### src/rtl/vga_timing_pkg.sv
// ============================================================================
//  Module      : vga_timing_pkg
//  Description : Default 640x480@60 raster timing constants and helpers.
//  Revision    : 1.0 - initial release
// ============================================================================
`default_nettype none

package vga_timing_pkg;

    localparam int H_VISIBLE = 640;
    localparam int H_FP      = 16;
    localparam int H_SYNC    = 96;
    localparam int H_BP      = 48;
    localparam int V_VISIBLE = 480;
    localparam int V_FP      = 10;
    localparam int V_SYNC    = 2;
    localparam int V_BP      = 33;

    localparam int H_TOTAL = H_VISIBLE + H_FP + H_SYNC + H_BP;
    localparam int V_TOTAL = V_VISIBLE + V_FP + V_SYNC + V_BP;

    localparam logic SYNC_ACTIVE = 1'b0;

    // Integer compare so a window ending exactly at 1024 cannot alias to 0.
    function automatic logic in_window(input logic [9:0] pos, input int lo, input int len);
        return (int'(pos) >= lo) && (int'(pos) < lo + len);
    endfunction

endpackage

`default_nettype wire

### src/rtl/sync_delay_line.sv
// ============================================================================
//  Module      : sync_delay_line
//  Description : DEPTH-stage 1-bit delay, idle-high reset; DEPTH=0 is a wire.
//  Revision    : 1.0 - initial release
// ============================================================================
`default_nettype none

module sync_delay_line #(
    parameter int DEPTH = 1
) (
    input  logic vga_clk,
    input  logic reset_n,
    input  logic din,
    output logic dout
);

    if (DEPTH == 0) begin : g_wire
        assign dout = din;
    end else begin : g_pipe
        logic [DEPTH-1:0] r_stage;

        always_ff @(posedge vga_clk or negedge reset_n) begin
            if (!reset_n) begin
                r_stage <= '1;
            end else begin
                r_stage[0] <= din;
                for (int i = 1; i < DEPTH; i++) begin
                    r_stage[i] <= r_stage[i-1];
                end
            end
        end

        assign dout = r_stage[DEPTH-1];
    end

endmodule

`default_nettype wire

### src/rtl/vga_timing_gen.sv
// ============================================================================
//  Module      : vga_timing_gen
//  Description : Free-running VGA raster counters, blank, delayed hs/vs and a
//                per-frame vblank tick. VGA_FRAME_CNT_EN adds a frame counter.
//  Revision    : 1.0 - initial release
// ============================================================================
`default_nettype none

module vga_timing_gen #(
    parameter int H_VISIBLE = vga_timing_pkg::H_VISIBLE,
    parameter int H_FP      = vga_timing_pkg::H_FP,
    parameter int H_SYNC    = vga_timing_pkg::H_SYNC,
    parameter int H_BP      = vga_timing_pkg::H_BP,
    parameter int V_VISIBLE = vga_timing_pkg::V_VISIBLE,
    parameter int V_FP      = vga_timing_pkg::V_FP,
    parameter int V_SYNC    = vga_timing_pkg::V_SYNC,
    parameter int V_BP      = vga_timing_pkg::V_BP,
    parameter int SYNC_DLY  = 1
) (
    input  logic        vga_clk,
    input  logic        reset_n,
    output logic [9:0]  DrawX,
    output logic [9:0]  DrawY,
    output logic        blank,
    output logic        hs,
    output logic        vs,
    output logic        vblank_tick,
    output logic [15:0] frame_cnt
);

    import vga_timing_pkg::*;

    localparam int c_h_total = H_VISIBLE + H_FP + H_SYNC + H_BP;
    localparam int c_v_total = V_VISIBLE + V_FP + V_SYNC + V_BP;
    localparam logic [9:0] c_h_last = 10'(c_h_total - 1);
    localparam logic [9:0] c_v_last = 10'(c_v_total - 1);

    if (c_h_total > 1024) begin : g_chk_h_total
        $error("vga_timing_gen: H_TOTAL exceeds 1024");
    end
    if (c_v_total > 1024) begin : g_chk_v_total
        $error("vga_timing_gen: V_TOTAL exceeds 1024");
    end
    if (SYNC_DLY < 0 || SYNC_DLY > 4) begin : g_chk_sync_dly
        $error("vga_timing_gen: SYNC_DLY must be 0..4");
    end

    logic [9:0] r_x;
    logic [9:0] r_y;
    logic [9:0] w_x_nxt;
    logic [9:0] w_y_nxt;
    logic       r_blank;
    logic       r_hs_raw;
    logic       r_vs_raw;
    logic       r_vblank_tick;

    always_comb begin
        w_x_nxt = r_x + 10'd1;
        w_y_nxt = r_y;
        if (r_x == c_h_last) begin
            w_x_nxt = '0;
            w_y_nxt = (r_y == c_v_last) ? '0 : r_y + 10'd1;
        end
    end

    // Every registered output is decoded from the next-state position so it
    // lines up with DrawX/DrawY in the same cycle.
    always_ff @(posedge vga_clk or negedge reset_n) begin
        if (!reset_n) begin
            r_x           <= '0;
            r_y           <= '0;
            r_blank       <= 1'b0;
            r_hs_raw      <= ~SYNC_ACTIVE;
            r_vs_raw      <= ~SYNC_ACTIVE;
            r_vblank_tick <= 1'b0;
        end else begin
            r_x           <= w_x_nxt;
            r_y           <= w_y_nxt;
            r_blank       <= in_window(w_x_nxt, 0, H_VISIBLE) && in_window(w_y_nxt, 0, V_VISIBLE);
            r_hs_raw      <= in_window(w_x_nxt, H_VISIBLE + H_FP, H_SYNC) ? SYNC_ACTIVE : ~SYNC_ACTIVE;
            r_vs_raw      <= in_window(w_y_nxt, V_VISIBLE + V_FP, V_SYNC) ? SYNC_ACTIVE : ~SYNC_ACTIVE;
            r_vblank_tick <= (w_x_nxt == '0) && in_window(w_y_nxt, V_VISIBLE, 1);
        end
    end

    sync_delay_line #(
        .DEPTH (SYNC_DLY)
    ) u_hs_dly (
        .vga_clk (vga_clk),
        .reset_n (reset_n),
        .din     (r_hs_raw),
        .dout    (hs)
    );

    sync_delay_line #(
        .DEPTH (SYNC_DLY)
    ) u_vs_dly (
        .vga_clk (vga_clk),
        .reset_n (reset_n),
        .din     (r_vs_raw),
        .dout    (vs)
    );

`ifdef VGA_FRAME_CNT_EN
    logic [15:0] r_frame_cnt;

    always_ff @(posedge vga_clk or negedge reset_n) begin
        if (!reset_n) begin
            r_frame_cnt <= '0;
        end else if (r_vblank_tick) begin
            r_frame_cnt <= r_frame_cnt + 16'd1;
        end
    end

    assign frame_cnt = r_frame_cnt;
`else
    assign frame_cnt = 16'h0000;
`endif

    assign DrawX       = r_x;
    assign DrawY       = r_y;
    assign blank       = r_blank;
    assign vblank_tick = r_vblank_tick;

endmodule

`default_nettype wire

### config.mk
export PLATFORM = asap7
export DESIGN_NAME = vga_timing_gen
export DESIGN_NICKNAME = d
export VERILOG_FILES = /design/src/rtl/vga_timing_pkg.sv /design/src/rtl/sync_delay_line.sv /design/src/rtl/vga_timing_gen.sv
export SDC_FILE = /design/constraint.sdc
export NUM_CORES = 1
export LEC_CHECK = 0
export ABC_AREA = 1
export BUFFER_PORTS_ARGS = -buffer_cell BUFx2_ASAP7_75t_R
export CORE_UTILIZATION = 45
export CORNER = BC
export CTS_CLUSTER_DIAMETER = 25
export DETAILED_ROUTE_END_ITERATION = 7
export PLACE_DENSITY = 0.78
export SETUP_SLACK_MARGIN = 2.0
export SYNTH_ARGS = -nofsm -noshare
export SYNTH_HDL_FRONTEND = slang
export SYNTH_SLANG_ARGS = --single-unit
### constraint.sdc
# times in ps, capacitances in fF
create_clock -name vga_clk -period 280 [get_ports vga_clk]
set_input_delay 14 -clock vga_clk [delete_from_list [all_inputs] [get_ports vga_clk]]
set_output_delay 14 -clock vga_clk [all_outputs]
set_load 2 [all_outputs]
# --- Word-level counts from Yosys, hierarchy flattened ---
# Cells that the tools add are included.
classes:
  add_sub_neg: 2
  multipliers: 0
  div_mod_pow: 0
  order_cmp: 8
  eq_ne: 2
  n_shift: 0
  mux: 5
  n_bitwise: 0
  reduce_logical: 6
op_table:
  columns: ["cell", "n"]
  rows:
  - ["< comparator 10 x 9 -> 1 bit, second input constant", 3]
  - ["two-way mux 10 bit", 3]
  - ["adder 10 x 1 -> 10 bit, second input constant", 2]
  - ["equality test 10 bit, second input constant", 2]
  - [">= comparator 10 x 9 -> 1 bit, second input constant", 2]
  - ["< comparator 10 bit, second input constant", 2]
  - [">= comparator 10 bit, second input constant", 1]
  - ["zero test 10 bit", 1]
  - ["logical AND 1 bit", 5]
  - ["two-way mux 1 bit", 2]
totals:
  reg_bits: 26
  latchBits: 0
  mem_bits_rw: 0
  mem_bits_ro: 0
  inputBits: 2
  out_inout_bits: 40
  elab_cells: 31
  memories: 0

# --- Depth between registers and ports, before layout ---
depth:
  ltp_word: 6
  ltp_mapped: 11
  ltp_nobuf: 11

# --- By module ---
# From an unflattened synthesis, not the netlist that was laid out.
unflattened:
  hier_cells: 204
  area_unflattened_um2: 26.390
by_module_without_submodules:
  columns: ["mod", "n_inst", "cells_each", "area_each_um2", "seq_area_each_um2"]
  rows:
  - ["vga_timing_gen", 1, 198, 25.398, 9.098]
  - ["sync_delay_line", 2, 3, 0.496, 0.379]

# --- Worst setup path before layout ---
# Ideal clock, no wire load.
synth_timing:
  kind: "flip-flop to flip-flop"
  start: "register r_x[0] (netlist: DrawX[0])"
  end: "register r_blank (netlist: blank)"
  setup_ps: 14.9
  t_arrival_ps: 205.6
  required_ps: 265.1
  slack_ps: 59.5
  stages_incl_launch_ff: 11
  n_path_buf: 0
  synth_period_minus_slack_ps: 220.5
  path_cell_list: "DFFASRHQNx1 NOR2x2 NAND2x2 NOR3x2 NAND2x2 NAND2x1 NAND3x1 INVx2 NAND2x2 OAI21x1 NOR2x2"
synth_via:
  elab_chain_len: 4
  elab_cells_between_ends: 7
  classes_between: "1 x add/sub; 2 x order compare; 1 x eq/ne; 2 x mux; 1 x reduce/logical"
synth_lines:
  columns: ["item", "line_no", "text"]
  rows:
  - ["from (decl)", "vga_timing_gen.sv:48", "logic [9:0] r_x;"]
  - ["from (signal assigned)", "vga_timing_gen.sv:77", "r_x <= w_x_nxt;"]
  - ["adder 10 x 1 -> 10 bit or equality test 10 bit (tied branches)", "vga_timing_gen.sv:58, vga_timing_gen.sv:60", null]
  - ["two-way mux 10 bit", "vga_timing_gen.sv:60", "if (r_x == c_h_last) begin"]
  - ["< comparator 10 bit or < comparator 10 x 9 -> 1 bit (tied branches)", "vga_timing_pkg.sv:26", "return (int'(pos) >= lo) && (int'(pos) < lo + len);"]
  - ["logical AND 1 bit *", "vga_timing_gen.sv:79", "r_blank <= in_window(w_x_nxt, 0, H_VISIBLE) && in_window(w_y_nxt, 0, V_VISIBLE);"]
  - ["to (signal assigned)", "vga_timing_gen.sv:79", null]
  - ["to (decl)", "vga_timing_gen.sv:52", "logic r_blank;"]
# Mark *: on every way between the ends. The rest lies on a longest branch, timed or not.

# --- Worst setup path after layout ---
layout_timing:
  start: "register r_x[0] (netlist: DrawX[0])"
  end: "register r_vs_raw"
layout_via:
  elab_chain_len: 5
  elab_cells_between_ends: 6
  classes_between: "2 x order compare; 1 x eq/ne; 2 x mux; 1 x reduce/logical"
layout_lines:
  columns: ["item", "line_no", "text"]
  rows:
  - ["equality test 10 bit *", "vga_timing_gen.sv:60", null]
  - ["two-way mux 10 bit *", "vga_timing_gen.sv:60", null]
  - [">= comparator 10 x 9 -> 1 bit or < comparator 10 x 9 -> 1 bit (tied branches)", "vga_timing_pkg.sv:26", null]
  - ["logical AND 1 bit *", "vga_timing_pkg.sv:26", null]
  - ["two-way mux 1 bit *", "vga_timing_gen.sv:81", "r_vs_raw <= in_window(w_y_nxt, V_VISIBLE + V_FP, V_SYNC) ? SYNC_ACTIVE : ~SYNC_ACTIVE;"]
  - ["to (signal assigned)", "vga_timing_gen.sv:74", "r_vs_raw <= ~SYNC_ACTIVE;"]
  - ["to (signal assigned)", "vga_timing_gen.sv:81", null]
  - ["to (decl)", "vga_timing_gen.sv:54", "logic r_vs_raw;"]
# Marks and branches as above.

==> flow_summary.toml <==
[finish]
drive_above_1_share_pct = 30.3
syn_to_final_growth_pct = 16.8
layoutNonFillerInstCount = 310
num_antenna_cells = 0
nets = 258
fin_util_pct = 54.0
stdcell_area_um2 = 31.1

[timing]
slew_violations = 0
holdWs_ps = 2.04
setup_violations = 0
worst_pin_slew_ps = 61.8
rsz0062_at_grt = "no"
tns_ps = 0
worst_slack_ps = 43.3
hold_viol_final = 0
fmax_ghz = 4.23
skew_ps = 3.46
slew_headroom_pct = 80.7
fin_crit_ps = 237
post-route-period-util_pct = 84.5

[logic_synthesis]
synth_common_cells = "33 x INVx1, 26 x DFFASRHQNx1, 22 x NAND2x1"
synth.most_common_cell = "INVx1"
synth_ff_type = "DFFASRHQNx1"
syn_inst = 199
yosysWarnings = 1
synth_area_per_cell_um2 = 0.134
ys_seq_area_share_pct = 37.0
syn-cell-area_um2 = 26.6
ys_types = 28
synth_top_area_share_pct = 37.0
synth_area_leader_cell = "DFFASRHQNx1"
async_reset_ff_share_pct = 100
synth.top_cells.by_area = "DFFASRHQNx1 37%, NAND2x1 7.2%, NOR2x2 5.5%"
synth-seq-cells = 26

[clock_tree]
clkTransAtPathRegs_ps = 31
cts-root-buf = "BUFx2"
cts_tree = "built"
cts_setup_buffers = 0
cts_made_buffers = 3
cts_sinks = 26
clockBufferDepth = 2
clk_latency_ps = 37
htreeDepth = 1

[place]
placed_cells = 304
io_buffers = 25
place.gp.congestion = 0.540
hpwl_um = 378
pre_cts_ws_ps = 48.7
dpl-instance-area_um2 = 30.6

[floorplan]
num_io_pins = 42
start_util_pct = 46.2
die_h_um = 9.69
num_rows = 28
die_w_um = 9.69
die-area_um2 = 93.9
core_um2 = 57.6

[route]
via_per_inst = 5.56
wl_per_cell_um = 1.47
drcViolationCount = 0
first_iter_violations = 44
drt_wl_total_um = 455
firstDrtPassIters = 3
ant_nets = 0
vias = 1724

[power_and_ir_drop]
leakage_nw = 15.9
powerDensity_mw_per_mm2 = 5010
power_mw = 0.156
peakVddDrop_uv = 1630

[global_routing]
grt_use_m4_pct = 1.76
top_usage_layer = "M2"
use_m3_pct = 12.3
grt_pass1_vias = 1630
grt_overflow = 0
grt_start_max_net_pins = 17
use_m2_pct = 14.6
grt_pass1_wl_um = 749
grt.total_usage_pct = 6.40

[setup_path]
worstPathArrival_ps = 261
startpoint_type = "register"
ff2ff_path_depth = 10
critPathKind = "reg2reg"
crit_path_end_kind = "register"
required_ps = 304
path_max_fanout = 8

[worst_hold_path]
hold_class = "in2async"

[outcome]
status = "completed"

[flow_run]
cap_violations = 0
## flip-flops by register name, indices dropped and copies added (netlist names)
| name | cells |
|---|---|
| blank | 1 |
| DrawY | 10 |
| u_vs_dly.dout | 1 |
| vblank_tick | 1 |
| r_hs_raw | 1 |
| DrawX | 10 |
| r_vs_raw | 1 |
| u_hs_dly.dout | 1 |
## critical path: stages, from the launching register on
cell	delay, ps
DFFASRHQNx1	60
NOR2x2	17
NAND2x2	28
NOR3x2	33
NAND2x2	17
NAND2x1	12
NAND3x1	16
INVx2	9
NAND2x2	10
INVx2	8
NAND3x2	10
## path summary, 6_finish.rpt
path	start	slack, ps	endpoint
max in group asynchronous	reset_n	228	DrawY[2]
min in group vga_clk	r_vs_raw	31	u_vs_dly.dout
worst max register to register	DrawX[0]	43	r_vs_raw
worst max-delay path	DrawX[0]	43	r_vs_raw
worst min-delay path	reset_n	2	DrawX[8]
worst min register to register	r_vs_raw	31	u_vs_dly.dout
## layout make-up
class / count / area, um^2
Multi-Input combinational cell: 114 / 13.5
Tie cell: 42 / 1.84
Sequential cell: 26 / 9.86
Fill cell: 308 / 26.5
Inverter: 41 / 1.98
Timing Repair Buffer: 28 / 2.04
Clock buffer: 3 / 0.219
Tap cell: 56 / 1.63
## layout by cell type (no fill, tap or decap), drive strengths merged
| cell | netlist | routed |
|---|---|---|
| NOR2 | 26 | 26 |
| DFFASRHQN | 26 | 26 |
| TIELO | 1 | 16 |
| AO22 | 1 | 1 |
| AO21 | 4 | 4 |
| AND4 | 2 | 2 |
| OR2 | 1 | 1 |
| BUF | 16 | 31 |
| XOR2 | 6 | 6 |
| OR4 | 2 | 2 |
| INV | 41 | 41 |
| AOI21 | 7 | 7 |
| TIEHI | 1 | 26 |
| NOR3 | 4 | 4 |
| OAI21 | 8 | 8 |
| NAND3 | 11 | 11 |
| AND3 | 3 | 3 |
| NAND2 | 27 | 27 |
| AND2 | 11 | 11 |
| OA21 | 1 | 1 |
## per-layer routing
layer	part of all wire, %	routed length (um)	up-vias
M7	0	0	-
M6	0	0	0
M5	5.7	26	0
M4	11	48	27
M3	47	216	99
M2	36	164	948
M1	-	-	650
## cell families after synthesis
family                    share of synthesized area (%)
other                                             0.329
xor gates and xnor gates                           3.62
buffers and inverters                              11.8
AOI/OAI and AO/OA                                  8.77
and+or+nand+nor                                    38.4
DFF                                                37.0
## power by group
group | leakage (nW) | internal (mW) | switching (mW) | total (mW)
clock network | 0.130 | 0.0148 | 0.0413 | 0.0561
logic | 12.9 | 0.000968 | 0.00994 | 0.0109
registers | 2.85 | 0.0888 | 0 | 0.0888
total | 15.9 | 0.105 | 0.0512 | 0.156
## what timing repair did
item | CTS | global route
gates resized for setup | 0 | 0
hold buffers | 3 | 0
endpoints found under the hold margin | 22 | 0
No activity file was read; power rests on OpenSTA's default activity.
